**config.mk**
```make
export PLATFORM = asap7
export DESIGN_NAME = apb_fifo_completer
export DESIGN_NICKNAME = d
export VERILOG_FILES = /design/src/rtl/apb_fifo_completer.sv
export SDC_FILE = /design/constraint.sdc
export NUM_CORES = 1
export LEC_CHECK = 0
export BUFFER_PORTS_ARGS = -buffer_cell BUFx4_ASAP7_75t_R
export CAP_MARGIN = 25
export CORE_MARGIN = 1.5
export CORE_UTILIZATION = 60
export CORNER = BC
export CTS_CLUSTER_DIAMETER = 10
export CTS_CLUSTER_SIZE = 25
export DETAILED_ROUTE_END_ITERATION = 7
export HOLD_SLACK_MARGIN = 10.0
export PLACE_DENSITY = 0.91
export SKIP_CTS_REPAIR_TIMING = 1
export SYNTH_ARGS = -nofsm -noshare
export SYNTH_HDL_FRONTEND = slang
export SYNTH_SLANG_ARGS = --single-unit
```
**constraint.sdc**
```tcl
# times in ps, capacitances in fF
create_clock -name apb_clk -period 805 [get_ports apb_clk]
set_input_delay 40.25 -clock apb_clk [delete_from_list [all_inputs] [get_ports apb_clk]]
set_output_delay 40.25 -clock apb_clk [all_outputs]
set_load 5 [all_outputs]
```
**src/rtl/apb_fifo_completer.sv**
```systemverilog
// APB completer bridging the bus to a TX stream FIFO (filled by writes) and an
// RX stream FIFO (drained by reads), with wait-state stalling and timeout.
module apb_fifo_completer #(
  parameter int         DEPTH          = 8,
  parameter logic [7:0] WAIT_LIMIT_RST = 8'd16
) (
  input  logic        apb_clk,
  input  logic        sys_reset,
  input  logic [7:0]  apb_addr,
  input  logic        apb_selx,
  input  logic        apb_en,
  input  logic        apb_write,
  input  logic [31:0] apb_wdata,
  output logic [31:0] apb_rdata,
  output logic        apb_ready,
  output logic        apb_slverr,
  output logic [31:0] tx_data,
  output logic        tx_valid,
  input  logic        tx_ready,
  input  logic [31:0] rx_data,
  input  logic        rx_valid,
  output logic        rx_ready
);

  localparam int AW = $clog2(DEPTH);
  localparam int CW = AW + 1;
  localparam logic [CW-1:0] FULL_CNT = CW'(DEPTH);

  localparam logic [7:0] ADDR_TXDATA = 8'h00;
  localparam logic [7:0] ADDR_RXDATA = 8'h04;
  localparam logic [7:0] ADDR_STATUS = 8'h08;
  localparam logic [7:0] ADDR_CTRL   = 8'h0C;

  typedef enum logic [1:0] {
    ST_IDLE  = 2'd0,
    ST_STALL = 2'd1,
    ST_RESP  = 2'd2
  } state_t;

  state_t         state_r;
  logic [7:0]     stall_cnt_r;
  logic [7:0]     wait_limit_r;
  logic           err_sticky_r;

  logic [31:0]    tx_mem_r [DEPTH];
  logic [AW-1:0]  tx_wptr_r, tx_rptr_r;
  logic [CW-1:0]  tx_cnt_r;
  logic [31:0]    rx_mem_r [DEPTH];
  logic [AW-1:0]  rx_wptr_r, rx_rptr_r;
  logic [CW-1:0]  rx_cnt_r;

  logic           tx_empty_s, tx_full_s, rx_empty_s, rx_full_s;
  logic           tx_push_s, tx_pop_s, tx_flush_s;
  logic           rx_push_s, rx_pop_s, rx_flush_s;
  logic           is_txw_s, is_rxr_s, is_ctrlw_s, legal_s, blocked_s, do_op_s;
  logic           ctrl_wr_s;
  logic [31:0]    status_s, rd_val_s;

  assign tx_empty_s = (tx_cnt_r == {CW{1'b0}});
  assign tx_full_s  = (tx_cnt_r == FULL_CNT);
  assign rx_empty_s = (rx_cnt_r == {CW{1'b0}});
  assign rx_full_s  = (rx_cnt_r == FULL_CNT);

  assign tx_valid = ~tx_empty_s;
  assign tx_data  = tx_mem_r[tx_rptr_r];
  assign rx_ready = sys_reset & ~rx_full_s;

  assign tx_pop_s   = ~tx_empty_s & tx_ready;
  assign rx_push_s  = rx_valid & ~rx_full_s;
  assign tx_push_s  = do_op_s & is_txw_s;
  assign rx_pop_s   = do_op_s & is_rxr_s;
  assign ctrl_wr_s  = do_op_s & is_ctrlw_s;
  assign tx_flush_s = ctrl_wr_s & apb_wdata[0];
  assign rx_flush_s = ctrl_wr_s & apb_wdata[1];

  assign status_s = {7'd0, err_sticky_r, 8'(rx_cnt_r), 8'(tx_cnt_r),
                     4'd0, rx_full_s, rx_empty_s, tx_full_s, tx_empty_s};

  // Access decode; a blocked FIFO access only proceeds once the count frees up.
  always_comb begin
    is_txw_s   = (apb_addr == ADDR_TXDATA) && apb_write;
    is_rxr_s   = (apb_addr == ADDR_RXDATA) && !apb_write;
    is_ctrlw_s = (apb_addr == ADDR_CTRL) && apb_write;
    legal_s    = is_txw_s || is_rxr_s || (apb_addr == ADDR_CTRL) ||
                 ((apb_addr == ADDR_STATUS) && !apb_write);
    blocked_s  = (is_txw_s && tx_full_s) || (is_rxr_s && rx_empty_s);
    case (state_r)
      ST_IDLE:  do_op_s = apb_selx && apb_en && legal_s && !blocked_s;
      ST_STALL: do_op_s = apb_selx && !blocked_s;
      default:  do_op_s = 1'b0;
    endcase
  end

  // Read-data mux for legal reads.
  always_comb begin
    rd_val_s = 32'd0;
    case (apb_addr)
      ADDR_RXDATA: rd_val_s = rx_mem_r[rx_rptr_r];
      ADDR_STATUS: rd_val_s = status_s;
      ADDR_CTRL:   rd_val_s = {16'd0, wait_limit_r, 8'd0};
      default:     rd_val_s = 32'd0;
    endcase
  end

  // FIFO storage arrays carry no reset.
  always_ff @(posedge apb_clk) begin
    if (tx_push_s) tx_mem_r[tx_wptr_r] <= apb_wdata;
    if (rx_push_s) rx_mem_r[rx_wptr_r] <= rx_data;
  end

  // TX pointers and count; flush wins over a coincident stream pop.
  always_ff @(posedge apb_clk or negedge sys_reset) begin
    if (!sys_reset) begin
      tx_wptr_r <= {AW{1'b0}};
      tx_rptr_r <= {AW{1'b0}};
      tx_cnt_r  <= {CW{1'b0}};
    end else if (tx_flush_s) begin
      tx_wptr_r <= {AW{1'b0}};
      tx_rptr_r <= {AW{1'b0}};
      tx_cnt_r  <= {CW{1'b0}};
    end else begin
      if (tx_push_s) tx_wptr_r <= tx_wptr_r + AW'(1);
      if (tx_pop_s)  tx_rptr_r <= tx_rptr_r + AW'(1);
      case ({tx_push_s, tx_pop_s})
        2'b10:   tx_cnt_r <= tx_cnt_r + CW'(1);
        2'b01:   tx_cnt_r <= tx_cnt_r - CW'(1);
        default: tx_cnt_r <= tx_cnt_r;
      endcase
    end
  end

  // RX pointers and count; flush wins over a coincident stream push.
  always_ff @(posedge apb_clk or negedge sys_reset) begin
    if (!sys_reset) begin
      rx_wptr_r <= {AW{1'b0}};
      rx_rptr_r <= {AW{1'b0}};
      rx_cnt_r  <= {CW{1'b0}};
    end else if (rx_flush_s) begin
      rx_wptr_r <= {AW{1'b0}};
      rx_rptr_r <= {AW{1'b0}};
      rx_cnt_r  <= {CW{1'b0}};
    end else begin
      if (rx_push_s) rx_wptr_r <= rx_wptr_r + AW'(1);
      if (rx_pop_s)  rx_rptr_r <= rx_rptr_r + AW'(1);
      case ({rx_push_s, rx_pop_s})
        2'b10:   rx_cnt_r <= rx_cnt_r + CW'(1);
        2'b01:   rx_cnt_r <= rx_cnt_r - CW'(1);
        default: rx_cnt_r <= rx_cnt_r;
      endcase
    end
  end

  // Transfer FSM with registered response, control register and sticky error.
  always_ff @(posedge apb_clk or negedge sys_reset) begin
    if (!sys_reset) begin
      state_r      <= ST_IDLE;
      stall_cnt_r  <= 8'd0;
      wait_limit_r <= WAIT_LIMIT_RST;
      err_sticky_r <= 1'b0;
      apb_ready    <= 1'b0;
      apb_slverr   <= 1'b0;
      apb_rdata    <= 32'd0;
    end else begin
      case (state_r)
        ST_IDLE: begin
          apb_ready  <= 1'b0;
          apb_slverr <= 1'b0;
          apb_rdata  <= 32'd0;
          if (apb_selx && apb_en) begin
            if (!legal_s) begin
              apb_ready    <= 1'b1;
              apb_slverr   <= 1'b1;
              err_sticky_r <= 1'b1;
              state_r      <= ST_RESP;
            end else if (!blocked_s) begin
              apb_ready <= 1'b1;
              apb_rdata <= apb_write ? 32'd0 : rd_val_s;
              if (is_ctrlw_s) begin
                wait_limit_r <= apb_wdata[15:8];
                if (apb_wdata[2]) err_sticky_r <= 1'b0;
              end
              state_r <= ST_RESP;
            end else if (wait_limit_r == 8'd0) begin
              apb_ready    <= 1'b1;
              apb_slverr   <= 1'b1;
              err_sticky_r <= 1'b1;
              state_r      <= ST_RESP;
            end else begin
              stall_cnt_r <= 8'd0;
              state_r     <= ST_STALL;
            end
          end
        end
        ST_STALL: begin
          if (!apb_selx) begin
            state_r <= ST_IDLE;
          end else if (!blocked_s) begin
            apb_ready  <= 1'b1;
            apb_slverr <= 1'b0;
            apb_rdata  <= apb_write ? 32'd0 : rd_val_s;
            state_r    <= ST_RESP;
          end else if ((stall_cnt_r + 8'd1) == wait_limit_r) begin
            apb_ready    <= 1'b1;
            apb_slverr   <= 1'b1;
            apb_rdata    <= 32'd0;
            err_sticky_r <= 1'b1;
            state_r      <= ST_RESP;
          end else begin
            stall_cnt_r <= stall_cnt_r + 8'd1;
          end
        end
        ST_RESP: begin
          apb_ready  <= 1'b0;
          apb_slverr <= 1'b0;
          apb_rdata  <= 32'd0;
          state_r    <= ST_IDLE;
        end
        default: begin
          apb_ready  <= 1'b0;
          apb_slverr <= 1'b0;
          apb_rdata  <= 32'd0;
          state_r    <= ST_IDLE;
        end
      endcase
    end
  end

endmodule

```
==> flow_summary.json, run 1 <==
{
  "p_per_area_nw_per_um2": 9070,
  "coreArea_sq_um": 677,
  "path_cells": "INVx1 -> BUFx12 -> OR3x1 -> OA21x2 -> BUFx4",
  "crit_family": "buffers and inverters",
  "rsz0062_at_grt": "no",
  "grt_pass1_wl_mm": 12.5,
  "cap_violations": 0,
  "drt_iter0_markers": 710,
  "via_per_inst": 7.77,
  "nFillCells": 3053,
  "cts_tree": "built",
  "cp.required_ps": 765,
  "place_inst": 3444,
  "synth.distinct_cells": 39,
  "async_flop_share_pct": 12.5,
  "slowest_stage": "DFFASRHQNx1",
  "slowest_delay_ps": 126,
  "worst_r2r_endpoint": "tx_mem_r[4][29]",
  "dp_hpwl_mm": 5.03,
  "ir_worst_vdd_uv": 3750,
  "fin_nets": 3520,
  "p_total_w": 0.00408,
  "pwr-share-comb_pct": 38.2,
  "startpoint_type": "flop",
  "die_area_sq_um": 851,
  "synthFlopType": "DFFHQNx1",
  "yosys_warnings": 1,
  "initial_core_util_pct": 60.7,
  "ios": 147,
  "end_kind": "output pin",
  "seq_power_share_pct": 42.9,
  "grt_overflow": 0,
  "worst-r2r-setup-slack_ps": 389,
  "fin_tns_setup_ps": 0,
  "antenna_cells": 0,
  "worst_slew_pin_slew_ps": 279,
  "wl_per_cell_um": 2.25,
  "fin_crit_ps": 454,
  "syn_avg_cell_area_sq_um": 0.128,
  "worstPathArrival_ps": 414,
  "outcome": "finished clean",
  "fmaxAchievable_mhz": 2200,
  "endpoint": "tx_data[7]",
  "ys_ff_latch": 585,
  "rows": 96,
  "syn-cell-area_sq_um": 411,
  "drc": 0,
  "relSlewSlack_pct": 12.7,
  "wl_mm": 8.34,
  "numCtsBuffers": 30,
  "p_sw_w": 0.00132,
  "cts_buffer_depth": 3,
  "clkSlewWorstSetupHoldPaths_ps": 21,
  "r2r_start": "state_r[1]",
  "fp.dieH_um": 29.2,
  "p_sw_share_pct": 32.3,
  "cts-root-buf": "BUFx8",
  "p_leak_nw": 296,
  "cp_max_fo": 33,
  "chipWidth_um": 29.2,
  "criticalPathCategory": "flop to output pin",
  "port_buffers": 146,
  "grt_max_degree": 147,
  "htree_levels": 1,
  "grt_pass1_vias": 24400,
  "syn_to_final_growth_pct": 9.31,
  "synth_cells": 3215,
  "slew_viol_final": 0,
  "clock_sinks": 585,
  "internal-power_w": 0.00276,
  "dr.pass1.iters": 4,
  "clock_latency_ps": 84,
  "fin_crit_sh_pct": 56.4,
  "final_hold_viol_count": 0,
  "yosysSeqAreaShare_pct": 43.1,
  "path_depth": 5,
  "routabilityCongestion": 0.573,
  "min_path_type": "input pin to flop",
  "drive_above_1_share_pct": 33.0,
  "vias": 28800,
  "r2r_cells": 7,
  "power_frac_clock_pct": 18.8,
  "ant_nets": 0,
  "fin_cells": 3700,
  "crit_buf_inv": 3,
  "track_usage_pct": 10.9,
  "critPathLaunch": "tx_rptr_r[2]",
  "setup_viol": 0,
  "fin_skew_ps": 14.0
}
## layer usage
layer	GRT usage (%)	vias up	wire (um)
M2	25.8	15500	2910
M4	2.31	228	1010
M7	0	-	0
M5	1.91	2	242
M1	-	11000	-
M6	0	0	1
M3	23.0	1998	4170
## metrics by stage
step	utilization (%)	hold slack (ps)	setup slack, ps	instance area [sq um]
finish	66.3	12.1	351	449
global route	66.3	9.99	336	449
CTS	63.8	-23.1	332	432
detailed placement	61.9	38.6	401	420
global placement	61.4	38.2	399	416
floorplan	-	14.5	486	414
## kinds of logic after synthesis
family                     synth area share (%)
AOI/OAI and AO/OA                          25.0
xor gates and xnor gates                  0.748
adders and majority gates                0.0497
buffers and inverters                      8.57
DFF                                        43.1
other                                    0.0106
and+or+nand+nor                            22.6
## flip-flops by register name (all words and copies together), names as in the netlist, 4 cells and up
signal and count:
apb_rdata 32, rx_cnt_r 4, rx_mem_r 256, stall_cnt_r 8, tx_cnt_r 4, tx_mem_r 256, wait_limit_r 8
## worst min-delay path by stage
stage                              from               to  slack [ps]  depth (start not counted)
final                        rx_data[1]   rx_mem_r[0][1]          12                          4
after detailed placement     apb_slverr       apb_slverr          39                          1
after floorplan               sys_reset  wait_limit_r[4]          14                          0
after global placement       apb_slverr       apb_slverr          38                          1
after CTS                   rx_data[22]  rx_mem_r[3][22]         -23                          2
after global routing      apb_wdata[26]  tx_mem_r[0][26]          10                          4
## worst min-delay path, cell delays in order
cell	delay (ps)
BUFx2	11
BUFx4	17
BUFx2	18
AO21x1	17
## final cells by class
type                       instances  area, sq um  area share [%]
clock buffer                      41         10.4            2.31
multi-input combinational       2062          199            44.3
tap                              241         7.03            1.56
clock inverter                    10         2.25           0.500
timing repair buffer             373         36.7            8.16
tie                               73         3.19           0.711
sequential                       585          177            39.4
inverter                         315         13.8            3.07
## synthesized netlist by cell type, types with 21 or more instances
cell type / n / area, sq um
NOR2x1: 245 / 21.4
BUFx2: 203 / 14.8
OR3x1: 79 / 6.91
AND5x1: 37 / 4.32
DFFASRHQNx1: 73 / 27.7
INVx1: 314 / 13.7
OA21x2: 386 / 39.4
AO21x1: 338 / 29.6
OAI21x1: 25 / 2.92
OA211x2: 212 / 24.7
NAND2x1: 544 / 47.6
BUFx3: 26 / 2.27
AND2x2: 35 / 3.06
DFFHQNx1: 512 / 149
OR2x2: 21 / 1.84
AND3x1: 30 / 2.62
## power groups by stage
stage | combinational, W | sequential (W) | clock [W]
finish | 0.00156 | 0.00175 | 0.000768
CTS | 0.00150 | 0.00175 | 0.000769
detailed placement | 0.00150 | 0.00178 | 0
global placement | 0.00147 | 0.00178 | 0
global route | 0.00161 | 0.00176 | 0.000797
floorplan | 0.00130 | 0.00175 | 0
## placed cells by master, fill, tap and decap left out, types with 78 or more instances in the layout
cell	count
OA211x2	212
INVx1	314
AO21x1	338
OA21x2	386
NAND2x1	544
OR3x1	78
NOR2x1	245
BUFx2	203
DFFHQNx1	512
BUFx4	146
Power figures use the tool's default switching activity.
==> run 2, diff against run 1 <==
ABC_AREA = 1   (was default)
CORE_UTILIZATION = 56   (was 60)
PLACE_DENSITY = 0.9   (was 0.91)
clock period = 390 ps   (was 805 ps; I/O delays follow)
==> run 2 against run 1 <==
  * Cell area grew 1.8%
  * First-iteration DRC count up 26%
  * Setup slack worse by 340 ps
  * Critical path depth rose by 2
  * Clock power is 100% higher
==> flow_summary.json, run 2 <==
{
  "outcome": "finished clean",
  "drt_iter0_markers": 894,
  "clock_sinks": 585,
  "min_path_type": "input pin to flop",
  "initial_core_util_pct": 56.5,
  "slew_viol_final": 0,
  "wl_per_cell_um": 2.45,
  "grt_max_degree": 67,
  "fmaxAchievable_mhz": 2650,
  "worstPathArrival_ps": 357,
  "fin_skew_ps": 12.0,
  "end_kind": "output pin",
  "numCtsBuffers": 29,
  "fp.dieH_um": 29.9,
  "antenna_cells": 0,
  "syn_avg_cell_area_sq_um": 0.128,
  "dp_hpwl_mm": 5.92,
  "yosysMostFrequentCell": "AO21x1",
  "yosysTopAreaCell": "DFFHQNx1",
  "synth_cells": 3176,
  "track_usage_pct": 11.5,
  "final_common_cell": "AO21x1",
  "regArea_sq_um": 177,
  "final_util_pct": 63.8,
  "coreArea_sq_um": 717,
  "yosysTopAreaCellShare_pct": 36.8,
  "cap_violations": 0,
  "grt_pass1_wl_mm": 13.6,
  "synth_area_leaders": "DFFHQNx1 (37%), AO21x1 (12%), DFFASRHQNx1 (6.8%)",
  "p_per_area_nw_per_um2": 17400,
  "yosys_warnings": 1,
  "rows": 99,
  "syn-cell-area_sq_um": 405,
  "ys_top_cells_by_count": "AO21x1 (559), DFFHQNx1 (512), INVx1 (411), NOR2x1 (270), NAND2x1 (263)",
  "clkSlewWorstSetupHoldPaths_ps": 15,
  "chipWidth_um": 29.9,
  "relSlewSlack_pct": 31.5,
  "grt_overflow": 0,
  "htree_levels": 1,
  "die_area_sq_um": 894,
  "p_leak_nw": 282,
  "layout_common_cells": "AO21x1 (559), DFFHQNx1 (512), INVx1 (409)",
  "cp.required_ps": 371,
  "dr.pass1.iters": 4,
  "cts-root-buf": "BUFx8",
  "cts_tree": "built",
  "slowest_delay_ps": 86,
  "ys_ff_latch": 585,
  "path_cells": "NOR2x2 -> BUFx6f -> NAND2x1 -> OA211x2 -> NOR2x1 -> AO21x1 -> BUFx4",
  "synth.distinct_cells": 43,
  "via_per_inst": 7.87,
  "drive_above_1_share_pct": 27.8,
  "crit_buf_inv": 2,
  "fin_crit_ps": 377,
  "synthFlopType": "DFFHQNx1",
  "final_hold_viol_count": 0,
  "wl_mm": 9.45,
  "ir_worst_vdd_uv": 8650,
  "multi_input_area_sq_um": 193,
  "worst_slew_pin_slew_ps": 219,
  "drc": 0,
  "yosysSeqAreaShare_pct": 43.7,
  "reg_top3": "rx_mem_r x256, tx_mem_r x256, apb_rdata x32",
  "clock_latency_ps": 81,
  "port_buffers": 146,
  "syn_to_final_growth_pct": 12.9,
  "ios": 147,
  "nFillCells": 3132,
  "setup_viol": 0,
  "grt_pass1_vias": 25100,
  "fin_crit_sh_pct": 96.6,
  "cp_max_fo": 40,
  "ant_nets": 0,
  "holdWs_ps": 9.72,
  "criticalPathCategory": "flop to output pin",
  "cts_buffer_depth": 3,
  "slowest_stage": "DFFASRHQNx1",
  "routabilityCongestion": 0.580,
  "crit_family": "flip-flops",
  "startpoint_type": "flop",
  "async_flop_share_pct": 12.5,
  "fin_nets": 3685,
  "vias": 30400
}
-- run 2: cell types whose count changed after synthesis, moves of 79 or more --
cell	change
AO21x1	+221
OA21x2	-143
AO221x1	+79
OA211x2	-192
INVx1	+97
NAND2x1	-281
AND3x1	+183
-- run 2: layout make-up --
class                           count  area share (%)
Sequential cell                   585            38.7
Clock inverter                      7           0.331
Tap cell                          248            1.58
Tie cell                           73           0.698
Multi-Input combinational cell   1943            42.2
Clock buffer                       36            2.21
Inverter                          416            4.01
Timing Repair Buffer              557            10.3
-- run 2: logic make-up (layout without fill, tap and decap cells) --
kind of cell / Yosys count / in the layout / share of synthesized area [%]
adders and majority gates: 2 / 2 / 0.0827
buffers and inverters: 647 / 1016 / 8.84
DFF: 585 / 585 / 43.7
AOI/OAI and AO/OA: 1068 / 1068 / 27.0
and+or+nand+nor: 851 / 851 / 19.6
other: 1 / 73 / 0.0108
xor gates and xnor gates: 22 / 22 / 0.874
-- run 2: path summary, 6_finish.rpt --
| check | startpoint | end | slack [ps] | depth (start not counted) |
|---|---|---|---|---|
| worst min register to register | apb_ready | apb_ready | 40 | 1 |
| max in group asynchronous | sys_reset | wait_limit_r[4] | 261 | 6 |
| worst max register to register | tx_cnt_r[0] | tx_mem_r[0][29] | 50 | 13 |
| worst max-delay path | tx_rptr_r[0] | tx_data[1] | 13 | 7 |
| worst min-delay path | apb_wdata[0] | tx_mem_r[2][0] | 10 | 5 |
| min in group asynchronous | sys_reset | apb_rdata[28] | 23 | 6 |
-- run 2: per-stage QoR --
step	total power [W]	instances	area, sq um	setup TNS [ps]	setup WS (ps)
2_1_floorplan	0.00580	3248	408	0	102
3_3_place_gp	0.00626	3477	421	0	60.0
3_5_place_dp	0.00629	3477	421	0	55.3
4_1_cts	0.00779	3520	432	0	4.17
5_1_grt	0.00814	3865	458	-3.09	-1.64
6_report	0.00797	3865	458	0	13.3
-- run 2: power breakdown --
group | total, W | leakage [nW] | switching, W | internal (W)
logic | 0.00299 | 185 | 0.00145 | 0.00154
registers | 0.00342 | 85.4 | 0.000333 | 0.00309
clock network | 0.00156 | 10.9 | 0.000802 | 0.000759
total | 0.00797 | 282 | 0.00258 | 0.00539
-- run 2: per-layer routing --
layer / share of wire, % / routed length, um / track usage, %
M7: 0 / 0 / 0
M6: 0.021 / 2 / 0
M5: 2.0 / 191 / 1.67
M4: 16 / 1490 / 3.15
M3: 49 / 4640 / 22.9
M2: 33 / 3130 / 28.2
-- run 2: worst min-delay path: cells and delay by family --
family | cells | cell delay [ps]
buffers and inverters | 4 | 62
AOI/OAI and AO/OA | 1 | 18
==> run 3, diff against run 2 <==
CORE_UTILIZATION = 60   (was 56)
PLACE_DENSITY = 0.91   (was 0.9)
SLEW_MARGIN = 20   (was default)
clock period = 370 ps   (was 390 ps; I/O delays follow)
==> run 3 against run 2 <==
  * Setup slack got worse by 3.7 ps
  * Wire length decreased by 3.1%
  * Register-to-register slack got worse by 3 ps
  * Cell area increased by 0.18%
  * Critical path depth decreased by 1
  * Combinational power increased by 5%
  * Clock skew decreased by 2.1 ps
  * Critical path type unchanged
  * Largest cell class unchanged
  * Largest power group unchanged
==> flow_summary.json, run 3 (synthesis gave the netlist of run 2 again) <==
{
  "clock_latency_ps": 82,
  "slowest_stage": "DFFASRHQNx1",
  "wl_per_cell_um": 2.37,
  "cp_max_fo": 22,
  "worst-r2r-setup-slack_ps": 47,
  "vias": 30300,
  "p_leak_nw": 283,
  "final_util_pct": 68.8,
  "crit_buf_inv": 3,
  "cts-root-buf": "BUFx8",
  "rows": 95,
  "drc": 0,
  "slew_viol_final": 0,
  "layout_common_cells": "AO21x1 (559), DFFHQNx1 (512), INVx1 (409)",
  "drt_iter0_markers": 750,
  "rsz0062_at_grt": "no",
  "path_cells": "INVx1 -> BUFx3 -> AO21x1 -> AOI21x1 -> OA22x2 -> BUFx4",
  "p_sw_w": 0.00273,
  "cts_buffer_depth": 3,
  "numCtsBuffers": 30,
  "die_area_sq_um": 840,
  "reg_top3": "rx_mem_r x256, tx_mem_r x256, apb_rdata x32",
  "antenna_cells": 0,
  "criticalPathCategory": "flop to output pin",
  "cp.required_ps": 352,
  "nFillCells": 2947,
  "seq_power_share_pct": 42.7,
  "final_hold_viol_count": 0,
  "cts_tree": "built",
  "p_sw_share_pct": 32.4,
  "fin_nets": 3697,
  "ios": 147,
  "power_frac_clock_pct": 20.1,
  "fin_crit_sh_pct": 97.4,
  "p_total_w": 0.00843,
  "grt_overflow": 0,
  "initial_core_util_pct": 60.8,
  "setup_viol": 0,
  "relSlewSlack_pct": 53.2,
  "worst_slew_pin_slew_ps": 150,
  "syn_to_final_growth_pct": 13.1,
  "port_buffers": 146,
  "end_kind": "output pin",
  "via_per_inst": 7.84,
  "p_per_area_nw_per_um2": 18400,
  "startpoint_type": "flop",
  "final_common_cell": "AO21x1",
  "cap_violations": 0,
  "worstPathArrival_ps": 342,
  "internal-power_w": 0.00569,
  "routabilityCongestion": 0.584,
  "fp.dieH_um": 29.0,
  "fmaxAchievable_mhz": 2770,
  "dr.pass1.iters": 4,
  "pwr-share-comb_pct": 37.2,
  "track_usage_pct": 12.1,
  "coreArea_sq_um": 666,
  "hold_end": "rx_mem_r[1][6]",
  "crit_family": "buffers and inverters",
  "clkSlewWorstSetupHoldPaths_ps": 19,
  "worst_r2r_endpoint": "tx_mem_r[2][24]",
  "grt_pass1_vias": 25000,
  "chipWidth_um": 29.0,
  "slowest_delay_ps": 73,
  "clock_sinks": 585,
  "fin_skew_ps": 9.98,
  "hold_depth": 6,
  "ant_nets": 0,
  "r2r_start": "tx_cnt_r[0]",
  "htree_levels": 1,
  "drive_above_1_share_pct": 28.0,
  "wl_mm": 9.16,
  "min_from": "rx_data[6]",
  "r2r_cells": 13,
  "dp_hpwl_mm": 5.79,
  "min_path_type": "input pin to flop",
  "ir_worst_vdd_uv": 9170,
  "grt_pass1_wl_mm": 13.4,
  "outcome": "finished clean",
  "grt_max_degree": 75,
  "fin_crit_ps": 360
}
## run 3: cell types whose count changed in the layout (fill, tap and decap cells not counted), moves of 2 or more
| cell | change |
|---|---|
| BUFx3 | +9 |
| BUFx2 | +8 |
| BUFx6f | -5 |
| BUFx16f | +2 |
| INVx5 | +2 |
## run 3: stage by stage
step | setup slack (ps) | hold slack [ps] | instances | instance area, sq um | TNS [ps]
floorplan | 81.6 | -7.29 | 3248 | 408 | 0
global placement | 52.5 | 39.4 | 3471 | 420 | 0
detailed placement | 46.8 | 40.1 | 3471 | 420 | 0
CTS | -3.18 | -46.0 | 3517 | 433 | -18.1
global route | 0.954 | 10.9 | 3869 | 458 | 0
finish | 9.55 | 10.5 | 3869 | 458 | 0
## run 3: worst max-delay path by stage
stage / startpoint / cells past startpoint / slack (ps) / to
final: tx_rptr_r[0] / 6 / 10 / tx_data[0]
after global routing: tx_rptr_r[0] / 6 / 1 / tx_data[0]
after CTS: tx_rptr_r[0] / 5 / -3 / tx_data[0]
after detailed placement: apb_addr[6] / 13 / 47 / tx_mem_r[3][3]
after global placement: apb_addr[6] / 13 / 53 / tx_mem_r[3][13]
after floorplan: stall_cnt_r[0] / 14 / 82 / apb_rdata[14]
## run 3: routing by layer
metal / track usage (%) / routed length, um / vias to the layer above / part of all wire, %
M1: - / - / 11300 / -
M2: 29.3 / 2990 / 16200 / 33
M3: 24.6 / 4500 / 2569 / 49
M4: 3.55 / 1460 / 225 / 16
M5: 1.64 / 193 / 4 / 2.1
M6: 0 / 2 / 2 / 0.022
M7: 0 / 1 / - / 0.011
## run 3: power groups by stage
stage / Combinational [W] / Sequential [W] / Clock, W
global placement: 0.00291 / 0.00367 / 0
global route: 0.00325 / 0.00362 / 0.00174
floorplan: 0.00249 / 0.00363 / 0
CTS: 0.00296 / 0.00360 / 0.00168
detailed placement: 0.00294 / 0.00368 / 0
finish: 0.00313 / 0.00360 / 0.00169
## run 3: cell type report
class	count	area, sq um	share of cell area [%]
Multi-Input combinational cell	1943	193	42.1
Sequential cell	585	177	38.6
Timing Repair Buffer	568	48.0	10.5
Inverter	416	18.3	4.00
Clock buffer	39	10.5	2.28
Tap cell	238	6.94	1.51
Tie cell	73	3.19	0.697
Clock inverter	7	1.68	0.366
## run 3: worst reg2reg max path, stage by stage (launching register included)
cell,delay (ps)
DFFASRHQNx1,63
AND2x2,27
AND2x2,19
NAND3x1,21
AND3x4,27
NAND2x2,9
NOR2x2,14
AND2x4,22
NAND2x2,9
INVx3,14
BUFx6f,23
NOR2x1,38
AO21x1,18
BUFx2,14
